--- config.mk ---
export PLATFORM = asap7
export DESIGN_NAME = split_check_sequencer
export DESIGN_NICKNAME = d
export VERILOG_FILES = /design/src/rtl/split_check_sequencer.sv
export SDC_FILE = /design/constraint.sdc
export NUM_CORES = 1
export LEC_CHECK = 0
export BUFFER_PORTS_ARGS = -buffer_cell BUFx3_ASAP7_75t_R
export CORE_MARGIN = 2
export CORE_UTILIZATION = 24
export CORNER = BC
export DETAILED_ROUTE_END_ITERATION = 8
export SETUP_SLACK_MARGIN = 50.0
export SYNTH_ARGS = -nofsm -noshare
export SYNTH_HDL_FRONTEND = slang
export SYNTH_SLANG_ARGS = --single-unit
--- constraint.sdc ---
# times in ps, capacitances in fF
create_clock -name clk -period 140 [get_ports clk]
set_clock_uncertainty 5 [all_clocks]
set_input_delay 14 -clock clk [delete_from_list [all_inputs] [get_ports clk]]
set_output_delay 14 -clock clk [all_outputs]
set_load 0.5 [all_outputs]
--- src/rtl/split_check_sequencer.sv ---
// split_check_sequencer
// Rejection-sampling controller: fetches a candidate assignment from the stimulus
// generator, then walks the split checkers one per cycle through split_sel and
// samples the muxed pass bit. A candidate is accepted only when every split passes.
// The first failing split discards the candidate and a new one is requested, up to
// MAX_TRIES candidates per solve.
//
// Handshake: cand_req acts as "ready" and cand_valid as "valid". A candidate moves
// across in the cycle where both are high (cand_load). cand_req stays high for the
// whole REQ state and does not depend on cand_valid. The generator may hold
// cand_valid high, or assert it late, without any timeout.
//
// state_dbg exposes the FSM encoding (0=IDLE 1=REQ 2=CHECK 3=DONE) for checkers.
module split_check_sequencer #(
  parameter int NUM_SPLITS = 4,
  parameter int MAX_TRIES  = 16,
  localparam int SEL_W = (NUM_SPLITS > 1) ? $clog2(NUM_SPLITS) : 1,
  localparam int TRY_W = $clog2(MAX_TRIES + 1)
) (
  input  logic             clk,
  input  logic             rst,
  input  logic             start,
  input  logic             abort,
  output logic             cand_req,
  input  logic             cand_valid,
  output logic             cand_load,
  output logic [SEL_W-1:0] split_sel,
  input  logic             split_pass,
  output logic             busy,
  output logic             done,
  output logic             accepted,
  output logic [TRY_W-1:0] tries_used,
  output logic [SEL_W-1:0] fail_idx,
  output logic [1:0]       state_dbg
);

  typedef enum logic [1:0] {
    S_IDLE  = 2'd0,
    S_REQ   = 2'd1,
    S_CHECK = 2'd2,
    S_DONE  = 2'd3
  } state_t;

  state_t state;
  state_t state_nxt;

  logic last_split;
  logic tries_max;
  logic abort_now;
  logic start_now;

  assign last_split = (split_sel == SEL_W'(NUM_SPLITS - 1));
  assign tries_max  = (tries_used == TRY_W'(MAX_TRIES));
  // abort only matters outside IDLE; in IDLE start is the sole trigger
  assign abort_now  = abort && (state != S_IDLE);
  assign start_now  = start && (state == S_IDLE);

  // State register with asynchronous reset
  always_ff @(posedge clk or posedge rst) begin
    if (rst) begin
      state <= S_IDLE;
    end else begin
      state <= state_nxt;
    end
  end

  // Next-state logic; abort overrides every transition out of a busy state
  always_comb begin
    state_nxt = state;
    if (abort_now) begin
      state_nxt = S_IDLE;
    end else begin
      case (state)
        S_IDLE:  if (start) state_nxt = S_REQ;
        S_REQ:   if (cand_valid) state_nxt = S_CHECK;
        S_CHECK: begin
          if (split_pass) begin
            if (last_split) state_nxt = S_DONE;
          end else begin
            state_nxt = tries_max ? S_DONE : S_REQ;
          end
        end
        S_DONE:  state_nxt = S_IDLE;
        default: state_nxt = S_IDLE;
      endcase
    end
  end

  // Outputs decoded directly from the current state
  always_comb begin
    cand_req  = (state == S_REQ);
    cand_load = (state == S_REQ) && cand_valid;
    busy      = (state != S_IDLE);
    done      = (state == S_DONE);
    state_dbg = state;
  end

  // Solve bookkeeping: split index, try counter, verdict and last rejecting split
  always_ff @(posedge clk or posedge rst) begin
    if (rst) begin
      split_sel  <= '0;
      tries_used <= '0;
      accepted   <= 1'b0;
      fail_idx   <= '0;
    end else if (abort_now) begin
      // tries_used deliberately holds so software can see how far the solve got
      accepted <= 1'b0;
    end else if (start_now) begin
      split_sel  <= '0;
      tries_used <= '0;
      accepted   <= 1'b0;
    end else if (state == S_REQ) begin
      if (cand_valid) begin
        tries_used <= tries_used + 1'b1;
        split_sel  <= '0;
      end
    end else if (state == S_CHECK) begin
      if (split_pass) begin
        if (last_split) begin
          accepted <= 1'b1;
        end else begin
          split_sel <= split_sel + 1'b1;
        end
      end else begin
        fail_idx <= split_sel;
      end
    end
  end

endmodule

Word-level counts from Yosys, hierarchy flattened. Cells that the tools add are included.

Register bits after elaboration: 12. Input bits: 6. Output and inout port bits: 16.

Add/sub/neg operators: 2. Eq/ne operators: 11. Muxes and demuxes: 22. Bitwise gates (word level): 4. Reduce and logical (&&, ||, !) cells: 17.

Operator list (count): $mux 2 (12); $mux 5 (3); $reduce_bool 3->1 (5); $reduce_and 5->1 (2); $ne 3x1->1 const B (3); $pmux 2 s4 (1); $eq 2x2->1 const B (3); $mux 1 (6); $reduce_and 3->1 (2); $reduce_bool 2->1 (3); $add 5x1->5 const B (1); $eq 5x5->1 const B (1); $ne 4x4->1 const B (1); $not 1->1 (4); $reduce_and 4->1 (1); $logic_and 1x1->1 (3); $ne 3x2->1 const B (1); $ne 3x3->1 const B (1); $add 2x1->2 const B (1); $eq 2x1->1 const B (1); $logic_not 2->1 (1).

Logic depth before layout (Yosys ltp). Gate-level depths: netlist of run 1.

Depth in word-level cells: 7. Mapped depth: 5. Mapped depth without buffers: 4.

Worst setup path before layout of run 1. No wires, ideal clock.

Kind: register -> register. Start point: reg state[0] (netlist: state_dbg[0]). End point: reg tries_used[4]. Library setup time: 5.2 ps. Data arrival time: 146.5 ps. Slack: -16.7 ps. Stages on the path, launching flop included: 5. Buffers on the path: 1. Path through: DFFASRHQNx1 -> BUFx6f -> OR5x1 -> OR4x1 -> AO21x2.

Cells in the longest elaborated chain, start to end: 4. Elaborated cells on any way between the ends: 10. Classes of those cells: eq/ne: 1; mux: 1; bitwise: 1; reduce/logical: 7.

RTL lines: from (decl) (RTL line 44) `state_t state;`; from (signal assigned) (RTL line 63) `state <= state_nxt;`; $logic_not 2->1 / $reduce_bool 2->1 (equally long branches) (RTL line 56, 55); $logic_and 1x1->1 (on tied branches) (RTL line 56, 55); $reduce_bool 2->1 (no line) / $not 1->1 (equally long branches); $reduce_and 3->1 (no line); to (signal assigned) (RTL line 114) `tries_used <= tries_used + 1'b1;`; to (decl) (RTL line 32) `output logic [TRY_W-1:0] tries_used,`.

Several ways; a longest one is shown, not always the timed one. A chain may end at the register's enable or synchronous reset.

Final worst setup path of run 1. Ends and elaborated chain as after synthesis.

==> summary.md, run 1 <==
| Metric | Value |
|---|---|
| Sw frac | 31.6% |
| Worst Setup Start Kind | register |
| Synthesis-stage register bit count | 12 |
| Critical-path cell list | BUFx6f > BUFx6f > OR5x1 > OR4x1 > AO21x2 |
| Worst Hold Class | input port to register |
| CTS tree | built |
| Global-route wire length before repair | around 480 microns |
| Number of distinct library cells after synthesis | 24 |
| Outcome | finished, violations left |
| CP max stage cell | DFFASRHQNx1 |
| WS Path Type | register to register |
| Power Density | 26000 mW/mm^2 |
| DR vias/cell | 5.07 |
| Flop pwr share | 24.9% |
| CP required | 164 ps |
| Max-slew headroom at the worst pin | about three quarters |
| Clock transition at the registers of the reported paths | around 19 ps |
| Number of port buffers | 21 |
| Routed vias | 1055 |
| RSZ-0062 raised after global routing | true |
| Total track usage | 3.35% |
| Total Routed Length | about 300 microns |
| TritonCTS buffer count | 3 |
| DRC | 0 |
| Top delay family on crit path | simple AND/OR/NAND/NOR gates |
| Share of the synthesized area in the top cell type | 41.4% |
| CP most frequent cell | BUFx6f |
| Setup slack after placement | -15.0 ps |
| Psw | 0.163 mW |
| CTS root buf | BUFx2 |
| Final core occ | 45.8% |
| Synth area leaders | DFFASRHQNx1 41%, AND2x2 6.4%, INVx1 6.0% |
| Number of buffers and inverters on the critical path | 2 |
| Clk sink count | 12 |
| Cells after Synth | 85 |
| Internal power | 0.354 mW |
| Core footprint | around 43 sq um |
| Largest net degree at the start of global routing | 13 |
| Fin crit period | 167 ps |
| Clock Path Buffers | 2 |
| Synth Cell Area | 11.0 sq um |
| Placer Congestion | 0.512 |
| Die Y | 10.8 microns |
| Vias in the first global route | 980 |
| Die Wd | 10.8 microns |
| Synthesis-to-finish area growth | 80.9% |
| Pre-antenna DRT Iters | 2 |
| Clock share of power | 21.1% |
| Post-DR wirelength/cell | 1.45 microns |
| YS warnings | 1 |
| Crit share post-route | 119% |
| HPWL reported at the end of detailed placement | 224 microns |
| Initial DRC Count | 32 |
| Total gr overflow | 0 |
| Crit path DAT | 191 ps |
| Comb pwr share | 54.0% |
| CP endpoint kind | register |
| Share of layout cells above drive strength 1 | 62.5% |
| Leading area contributor after synthesis | DFFASRHQNx1 |
| Ports | 22 |
| Final WS setup | -26.8 ps |
| Max-slew violation count | 0 |
| Worst-Margin Slew | around 79 ps |
| Pleak | 13.4 nW |
| # nets final | 167 |
| VDD IR max | 3.68 mV |
| Maximum fanout along the worst path | 4 |
| Antenna fix cells | 0 |
| Clock Latency Late Sink | around 31 ps |
| Setup violators final | 17 |
| CP peak stage delay | 44 ps |
| Violated checks | negative setup slack |
| Fmax | roughly 6000 MHz |
| Htree depth | 1 |
| Final hold violations | 0 |
| Routed Antenna Nets | 0 |
| Syn Area/Cell | 0.129 sq um |
| Rows | 24 |
| Initial Utilization | 25.3% |
| Post-synthesis sequential area ratio | 41.4% |
| Area of the die | roughly 120 sq um |
| Max-cap violations | 0 |
==> through the flow <==
| stage | hold WS (ps) | instances | power (mW) | setup TNS [ps] | cell area, sq um |
|---|---|---|---|---|---|
| 4_1_cts | 1.55 | 199 | 0.485 | -322 | 18.6 |
| 6_report | 1.79 | 208 | 0.517 | -337 | 19.9 |
| 2_1_floorplan | 3.89 | 96 | 0.242 | -78.4 | 11.8 |
| 5_1_grt | 1.85 | 208 | 0.534 | -399 | 19.9 |
| 3_5_place_dp | 27.1 | 180 | 0.324 | -114 | 16.3 |
| 3_3_place_gp | 26.7 | 180 | 0.323 | -102 | 16.3 |
==> synth_stat cells <==
library cell / n
NOR2x1: 2
OR4x1: 3
INVx2: 2
OA21x2: 6
OR3x1: 3
AO21x2: 1
OR5x1: 1
AO21x1: 4
AND3x1: 4
BUFx3: 1
AND4x1: 1
AND5x1: 2
DFFASRHQNx1: 12
OR2x2: 2
AND2x2: 8
XNOR2x2: 2
NAND2x1: 6
OA211x2: 3
OAI22x1: 2
BUFx6f: 1
OAI21x1: 1
INVx1: 15
OA22x2: 2
TIEHIx1: 1
==> area by class of cell <==
cell class	count	area (sq um)
repair buffers	62	6.15
inverters	17	0.875
multi-input cells	53	5.96
fillers	225	23.5
flip-flops and latches	12	4.55
tie cells	12	0.525
well taps	48	1.40
clock buffers	4	0.394
==> flip-flops by register name, indices dropped and copies added, names as in the netlist <==
| register | count |
|---|---|
| accepted | 1 |
| tries_used | 5 |
| split_sel | 2 |
| state_dbg | 2 |
| fail_idx | 2 |
==> cells in the final DEF, fill, tap and decap left out, types with 4 or more instances in the layout <==
master / count
BUFx3: 44
BUFx2: 7
NAND2x1: 5
INVx2: 5
OA21x2: 6
TIEHIx1: 12
AND3x1: 4
AO21x1: 4
AND2x2: 6
INVx1: 11
BUFx6f: 13
DFFASRHQNx1: 12
==> worst paths after layout <==
| check | start | end | slack, ps | cells after the start |
|---|---|---|---|---|
| min in group asynchronous | rst | fail_idx[1] | 3 | 3 |
| setup reg to reg | state_dbg[0] | tries_used[4] | -27 | 5 |
| max in group asynchronous | rst | split_sel[0] | 111 | 3 |
| setup / recovery | state_dbg[0] | tries_used[4] | -27 | 5 |
| hold reg to reg | split_sel[0] | split_sel[0] | 47 | 2 |
| hold / removal | start | state_dbg[0] | 2 | 4 |
==> power by group through the flow <==
stage	clock network (mW)	logic [mW]	registers, mW
2_1_floorplan	0	0.108	0.134
6_report	0.109	0.279	0.129
5_1_grt	0.114	0.291	0.130
3_5_place_dp	0	0.191	0.133
3_3_place_gp	0	0.190	0.133
4_1_cts	0.109	0.247	0.129
==> per-layer routing <==
layer | up-vias | track usage (%) | routed length [microns]
M5 | 0 | 1.03 | 9
M1 | 422 | - | -
M3 | 62 | 6.08 | 139
M2 | 560 | 6.90 | 115
M4 | 11 | 2.42 | 36
M6 | 0 | 0 | 0
M7 | - | 0 | 0
==> tightest hold or removal path, cell delays in order <==
cell     delay [ps]
BUFx3            12
NAND2x1           6
AO21x1           13
NAND2x1           6
==> repair_timing <==
item                                   4_1_cts  5_1_grt
setup endpoints to repair                   28       28
setup buffers                               11        9
pin swaps                                    5        7
resized for setup                           19        8
hold buffers                                 4        0
endpoints found under the hold margin       17        0
==> logic make-up after synthesis <==
family / count (synthesis) / share of synthesized area [%]
AND/OR/NAND/NOR: 32 / 26.8
AO/OA/AOI/OAI: 19 / 19.3
buffers and inverters: 19 / 9.16
flip-flops: 12 / 41.4
XOR/XNOR: 2 / 2.92
other: 1 / 0.398
Note: power is estimated with default switching activity, not from simulation.
==> inputs of run 2 (changes only) <==
ABC_AREA = 1   (was not set)
==> run 2 against run 1 <==
Against the previous run: the run still ends with negative setup slack unresolved; synthesized area grew 22%; via count grew 6.4%; non-clock buffer count grew 1; sequential cell count is the same; cell area grew 14%; first-iteration DRC count shrank 50%; die area grew 14%; sequential power grew 45%; maximum frequency grew 6.2%; sequential share of layout area shrank 2.9 points; worst setup slack gained 9.8 ps.
==> summary.md, run 2 <==
| Metric | Value |
|---|---|
| Finished Cell Area | 22.7 sq um (was 19.9 sq um) |
| Reg2reg start | state_dbg[1] (was state_dbg[0]) |
| Final WS setup | -17.0 ps (was -26.8 ps) |
| Maximum fanout along the worst path | 5 (was 4) |
| Total Routed Length | 315 microns (was 301 microns) |
| Initial DRC Count | 16 (was 32) |
| CP max stage cell | DFFASRHQNx1 (unchanged) |
| Count leader, synth | INVx1 (unchanged) |
| CTS root buf | BUFx2 (unchanged) |
| Placer Congestion | 0.549 (was 0.512) |
| Psw | 0.500 mW (was 0.163 mW) |
| Worst-Margin Slew | 78.7 ps (was 79.4 ps) |
| Asr flop ratio synth | 100% (unchanged) |
| Hold Path End | tries_used[1] (was state_dbg[0]) |
| Critical-path cell list | BUFx6f > NAND2x2 > NOR2x2 > AOI21x1 > BUFx6f > NAND2x2 > OAI21x1 (was BUFx6f > BUFx6f > OR5x1 > OR4x1 > AO21x2) |
| Initial Utilization | 24.8% (was 25.3%) |
| Max-slew headroom at the worst pin | 75.4% (was 75.2%) |
| Pre-antenna DRT Iters | 2 (unchanged) |
| Pleak | 14.6 nW (was 13.4 nW) |
| Max-slew violation count | 0 (unchanged) |
| YS warnings | 1 (unchanged) |
| Power Density | 52800 mW/mm^2 (was 26000 mW/mm^2) |
| Reg2reg setup slack | -17 ps (was -27 ps) |
| Number of port buffers | 21 (unchanged) |
| Area of the die | 131 sq um (was 116 sq um) |
| CP required | 152 ps (was 164 ps) |
| Total track usage | 3.07% (was 3.35%) |
| Clock share of power | 6.1% (was 21.1%) |
| Register area | 4.55 sq um (unchanged) |
| Post-DP Area | 19.5 sq um (was 16.3 sq um) |
| Flop pwr share | 15.6% (was 24.9%) |
| Largest net degree at the start of global routing | 13 (unchanged) |
| CTS tree | built (unchanged) |
| HP Start | cand_valid (was start) |
| Syn Area/Cell | 0.126 sq um (was 0.129 sq um) |
| CP peak stage delay | 43 ps (was 44 ps) |
| Rows | 27 (was 24) |
| Antenna fix cells | 0 (unchanged) |
| Post-DR wirelength/cell | 1.35 microns (was 1.45 microns) |
| Top delay family on crit path | flip-flops (was simple AND/OR/NAND/NOR gates) |
| CP endpoint kind | register (unchanged) |
| Number of flip-flops in the largest register | 5 (unchanged) |
| Total gr overflow | 0 (unchanged) |
| Reg2Reg Depth | 7 (was 5) |
| Synthesis-stage register bit count | 12 (unchanged) |
| Share of layout cells above drive strength 1 | 53.1% (was 62.5%) |
| Final core occ | 42.1% (was 45.8%) |
| Share of the synthesized area in the top cell type | 34.0% (was 41.4%) |
| Routed Antenna Nets | 0 (unchanged) |
| Clock Path Buffers | 2 (unchanged) |
| Top reg by flops | tries_used (unchanged) |
| RSZ-0062 raised after global routing | true (unchanged) |
| Filler Cells Inserted | 307 (was 225) |
| Leading area contributor after synthesis | DFFASRHQNx1 (unchanged) |
| Fmax | 6370 MHz (was 5990 MHz) |
| Synth area leaders | DFFASRHQNx1 34%, NAND2x1 9.2%, OAI21x1 8.7% (was DFFASRHQNx1 41%, AND2x2 6.4%, INVx1 6.0%) |
| Final Power | 1.20 mW (was 0.517 mW) |
| Sw frac | 41.8% (was 31.6%) |
| Most common flop cell mapped by yosys | DFFASRHQNx1 (unchanged) |
| Number of distinct library cells after synthesis | 23 (was 24) |
| Comb pwr share | 78.3% (was 54.0%) |
| Crit share post-route | 112% (was 119%) |
| Hold Path Stages | 3 (was 4) |
| Most frequent cells in the layout | 43 x BUFx3, 17 x BUFx6f, 12 x DFFASRHQNx1, 12 x TIEHIx1 (was 44 x BUFx3, 13 x BUFx6f, 12 x DFFASRHQNx1, 12 x TIEHIx1, 11 x INVx1) |
| Setup violators final | 20 (was 17) |
| Violated checks | negative setup slack (unchanged) |
| Cells after Synth | 106 (was 85) |
| DRC | 0 (unchanged) |
| TritonCTS buffer count | 3 (unchanged) |
| Vias in the first global route | 1102 (was 980) |
| WS Path Type | register to register (unchanged) |
| Clock transition at the registers of the reported paths | 17 ps (was 19 ps) |
| Clk sink count | 12 (unchanged) |
| Outcome | finished, violations left (unchanged) |
| HPWL reported at the end of detailed placement | 240 microns (was 224 microns) |
| Crit path DAT | 170 ps (was 191 ps) |
| Multi-input logic area | 7.96 sq um (was 5.96 sq um) |
| Post-synthesis sequential area ratio | 34.0% (was 41.4%) |
| # nets final | 187 (was 167) |
| Worst Setup Start Kind | register (unchanged) |
| Synthesis-to-finish area growth | 69.6% (was 80.9%) |
| Final hold violations | 0 (unchanged) |
| VDD IR max | 9.17 mV (was 3.68 mV) |
| Max-cap violations | 0 (unchanged) |
| Most common cell after layout, fill and taps aside | BUFx3 (unchanged) |
| Worst Hold Class | input port to register (unchanged) |
| Htree depth | 1 (unchanged) |
| Routed vias | 1123 (was 1055) |
| Global-route wire length before repair | 528 microns (was 479 microns) |
| Fin crit period | 157 ps (was 167 ps) |
| Number of buffers and inverters on the critical path | 2 (unchanged) |
| DR vias/cell | 4.82 (was 5.07) |
| Synth Cell Area | 13.4 sq um (was 11.0 sq um) |
| Die Wd | 11.5 microns (was 10.8 microns) |
| Clock Latency Late Sink | 30 ps (was 31 ps) |
| Synth cell count leaders | 18 x INVx1, 14 x NAND2x1, 12 x DFFASRHQNx1, 12 x NOR2x1 (was 15 x INVx1, 12 x DFFASRHQNx1, 8 x AND2x2) |
| Worst reg2reg endpoint | tries_used[0] (was tries_used[4]) |
| Setup slack after placement | -14.0 ps (was -15.0 ps) |
| Die Y | 11.5 microns (was 10.8 microns) |
| Internal power | 0.698 mW (was 0.354 mW) |
| Ports | 22 (unchanged) |
| Core footprint | 53.9 sq um (was 43.4 sq um) |
## run 2: cell types whose count changed in the layout (fill, tap and decap cells not counted), sizes merged, moves of 4 or more
cell / delta
AOI21: +4
OA21: -4
AND2: -7
OAI21: +9
NOR2: +12
NAND2: +10
NAND3: +5
AO21: +5
## run 2: kinds of logic after synthesis
kind of cell    Yosys count  share of synthesized area [%]
compound gates           27                           21.8
xor+xnor                  2                           2.40
buf+inv                  24                           10.1
flops                    12                           34.0
other cells               1                          0.327
simple gates             40                           31.4
## run 2: timing repair
item                                    in CTS  in global routing
gates resized for setup                     25                  7
endpoints found under the hold margin       12                  0
hold buffers                                 1                  0
gates cloned                                 1                  0
endpoints found under the setup margin      28                 28
pin swaps                                    8                  5
setup buffers                               12                  5
## run 2: cell type report
class                           instances  share of cell area, %
Tie cell                               12                   2.31
Inverter                               20                   5.39
Sequential cell                        12                   20.0
Timing Repair Buffer                   63                   29.3
Tap cell                               54                   6.94
Clock buffer                            3                  0.963
Multi-Input combinational cell         69                   35.1
## run 2: power by group through the flow
stage          Clock, mW  Combinational, mW  Sequential (mW)
2_1_floorplan          0              0.432            0.202
3_3_place_gp           0              0.730            0.198
3_5_place_dp           0              0.731            0.199
4_1_cts           0.0754              0.876            0.188
5_1_grt           0.0784              0.979            0.189
6_report          0.0733              0.938            0.187
## run 2: worst register-to-register path, stage by stage, from the launching register on
cell and delay [ps]:
DFFASRHQNx1 43, BUFx6f 19, NAND2x2 15, NOR2x2 13, AOI21x1 15, BUFx6f 19, NAND2x2 10, OAI21x1 6
## run 2: per-layer routing
metal | wire [microns] | vias to the layer above | track usage, %
M4 | 23 | 9 | 1.46
M7 | 0 | - | 0
M3 | 148 | 46 | 5.93
M6 | 0 | 0 | 0
M5 | 6 | 0 | 0.644
M2 | 137 | 602 | 6.82
M1 | - | 466 | -
## run 2: worst max-delay path by stage
stage / slack, ps / to / from / cells past startpoint
finish: -17 / tries_used[0] / state_dbg[1] / 7
global route: -21 / tries_used[1] / state_dbg[1] / 6
CTS: -15 / split_sel[1] / state_dbg[0] / 7
detailed placement: -14 / split_sel[1] / state_dbg[0] / 7
global placement: -12 / accepted / state_dbg[0] / 6
floorplan: -31 / tries_used[0] / state_dbg[1] / 5
## run 2: per-stage QoR
step	hold slack [ps]	TNS, ps	std cells
after floorplan	10.1	-264	117
after global routing	4.59	-287	233
final	4.17	-210	233
after global placement	28.1	-113	211
after detailed placement	27.9	-126	211
after CTS	3.62	-198	228
==> inputs of run 3 (changes only) <==
SKIP_LAST_GASP = 1   (was not set)
==> run 3 against run 2 <==
Against the previous run: the flow still finishes with violations (negative setup slack); sequential power about the same; clock power increased by 1%; worst hold slack got worse by 0.48 ps; die area unchanged; combinational power decreased by 2.5%; critical path type unchanged; largest power group unchanged.
==> summary.md, run 3 (synthesis gave the netlist of run 2 again) <==
| Metric | Value |
|---|---|
| Outcome | finished, violations left (unchanged) |
| Violated checks | negative setup slack (unchanged) |
| Pleak | 14.3 nW (was 14.6 nW) |
| Rows | 27 (unchanged) |
| Clock Latency Late Sink | 31 ps (was 30 ps) |
| Worst Hold Class | input port to register (unchanged) |
| Top reg by flops | tries_used (unchanged) |
| Maximum fanout along the worst path | 5 (unchanged) |
| Post-DP Area | 19.5 sq um (unchanged) |
| Routed vias | 1130 (was 1123) |
| Initial DRC Count | 12 (was 16) |
| Total track usage | 3.11% (was 3.07%) |
| Setup violators final | 20 (unchanged) |
| Total Routed Length | 318 microns (was 315 microns) |
| Power Density | 52400 mW/mm^2 (was 52800 mW/mm^2) |
| Number of port buffers | 21 (unchanged) |
| Vias in the first global route | 1111 (was 1102) |
| Max-slew headroom at the worst pin | 75.2% (was 75.4%) |
| Total gr overflow | 0 (unchanged) |
| HPWL reported at the end of detailed placement | 240 microns (unchanged) |
| Max-cap violations | 0 (unchanged) |
| Pre-antenna DRT Iters | 2 (unchanged) |
| Most common cell after layout, fill and taps aside | BUFx3 (unchanged) |
| CTS root buf | BUFx2 (unchanged) |
| Final WS setup | -16.9 ps (was -17.0 ps) |
| Largest net degree at the start of global routing | 13 (unchanged) |
| Crit share post-route | 112% (about the same) |
| Worst Setup Start Kind | register (unchanged) |
| Routed Antenna Nets | 0 (unchanged) |
| Fin crit period | 157 ps (about the same) |
| Die Y | 11.5 microns (unchanged) |
| CP peak stage delay | 44 ps (was 43 ps) |
| DRC | 0 (unchanged) |
| Synthesis-to-finish area growth | 67.9% (was 69.6%) |
| Crit path DAT | 169 ps (was 170 ps) |
| DR vias/cell | 4.85 (was 4.82) |
| Core footprint | 53.9 sq um (unchanged) |
| Worst-Margin Slew | 79.4 ps (was 78.7 ps) |
| TritonCTS buffer count | 3 (unchanged) |
| Share of layout cells above drive strength 1 | 53.1% (unchanged) |
| Clk sink count | 12 (unchanged) |
| Clock Path Buffers | 2 (unchanged) |
| CP endpoint kind | register (unchanged) |
| Global-route wire length before repair | 535 microns (was 528 microns) |
| WS Path Type | register to register (unchanged) |
| CTS tree | built (unchanged) |
| Initial Utilization | 24.8% (unchanged) |
| RSZ-0062 raised after global routing | true (unchanged) |
| Htree depth | 1 (unchanged) |
| Number of flip-flops in the largest register | 5 (unchanged) |
| Critical-path cell list | BUFx6f > NAND2x2 > NOR2x2 > AOI21x1 > BUFx6f > NAND2x2 > OAI21x1 (unchanged) |
| Clock transition at the registers of the reported paths | 18 ps (was 17 ps) |
| Finished Cell Area | 22.5 sq um (was 22.7 sq um) |
| Die Wd | 11.5 microns (unchanged) |
| Fmax | 6370 MHz (about the same) |
| Area of the die | 131 sq um (unchanged) |
| Placer Congestion | 0.549 (unchanged) |
| Antenna fix cells | 0 (unchanged) |
| Final Power | 1.18 mW (was 1.20 mW) |
| Max-slew violation count | 0 (unchanged) |
| # nets final | 187 (unchanged) |
| CP max stage cell | DFFASRHQNx1 (unchanged) |
| Final hold violations | 0 (unchanged) |
| Ports | 22 (unchanged) |
| VDD IR max | 8.67 mV (was 9.17 mV) |
| Most frequent cells in the layout | 47 x BUFx3, 13 x BUFx6f, 12 x DFFASRHQNx1, 12 x TIEHIx1 (was 43 x BUFx3, 17 x BUFx6f, 12 x DFFASRHQNx1, 12 x TIEHIx1) |
| CP required | 152 ps (about the same) |
| Post-DR wirelength/cell | 1.36 microns (was 1.35 microns) |
run 3: cell count changes in the layout (fill, tap and decap cells not counted):
cell    delta
BUFx6f     -4
BUFx3      +4
run 3: path summary, 6_finish.rpt:
kind,start,endpoint,slack [ps],depth (start not counted)
min,abort,state_dbg[0],4,3
min reg2reg,fail_idx[0],fail_idx[0],43,2
max,state_dbg[1],tries_used[0],-17,7
max reg2reg,state_dbg[1],tries_used[0],-17,7
min in group asynchronous,rst,fail_idx[0],5,3
max in group asynchronous,rst,tries_used[0],111,3
run 3: repair_timing:
action	4_1_cts	5_1_grt
pin swaps	8	4
endpoints found under the hold margin	12	0
endpoints found under the setup margin	28	28
setup buffers	12	5
hold buffers	1	0
gates resized for setup	22	8
cloned	1	0
run 3: final cells by class:
cell class | count | area (sq um)
Fill cell | 312 | 31.5
Multi-Input combinational cell | 69 | 7.96
Tap cell | 54 | 1.57
Tie cell | 12 | 0.525
Clock buffer | 3 | 0.219
Timing Repair Buffer | 63 | 6.42
Inverter | 20 | 1.22
Sequential cell | 12 | 4.55
run 3: layer usage:
layer	global-route usage (%)	wire length, microns	vias up
M1	-	-	466
M2	6.85	139	612
M3	6.11	150	43
M4	1.46	22	9
M5	0.644	6	0
M6	0	0	0
M7	0	0	-
run 3: power by group:
group          internal [mW]  leakage (nW)  switching (mW)
sequential             0.162          1.27          0.0258
clock                 0.0291         0.130          0.0452
combinational          0.490          13.0           0.426
run 3: worst max-delay path: cells and delay by family (launching register included):
kind,cells,cell delay [ps]
simple gates,3,34
flops,1,44
compound gates,2,20
buf+inv,2,37
run 3: metrics by stage:
step | util [%] | TNS, ps | hold WS, ps | instances | setup slack (ps)
after floorplan | - | -264 | 10.1 | 117 | -31.1
after global placement | 36.1 | -113 | 28.1 | 211 | -11.9
after detailed placement | 36.1 | -126 | 27.9 | 211 | -14.0
after CTS | 40.0 | -203 | 3.62 | 228 | -15.2
after global routing | 41.7 | -291 | 4.59 | 233 | -21.4
final | 41.7 | -215 | 3.69 | 233 | -16.9
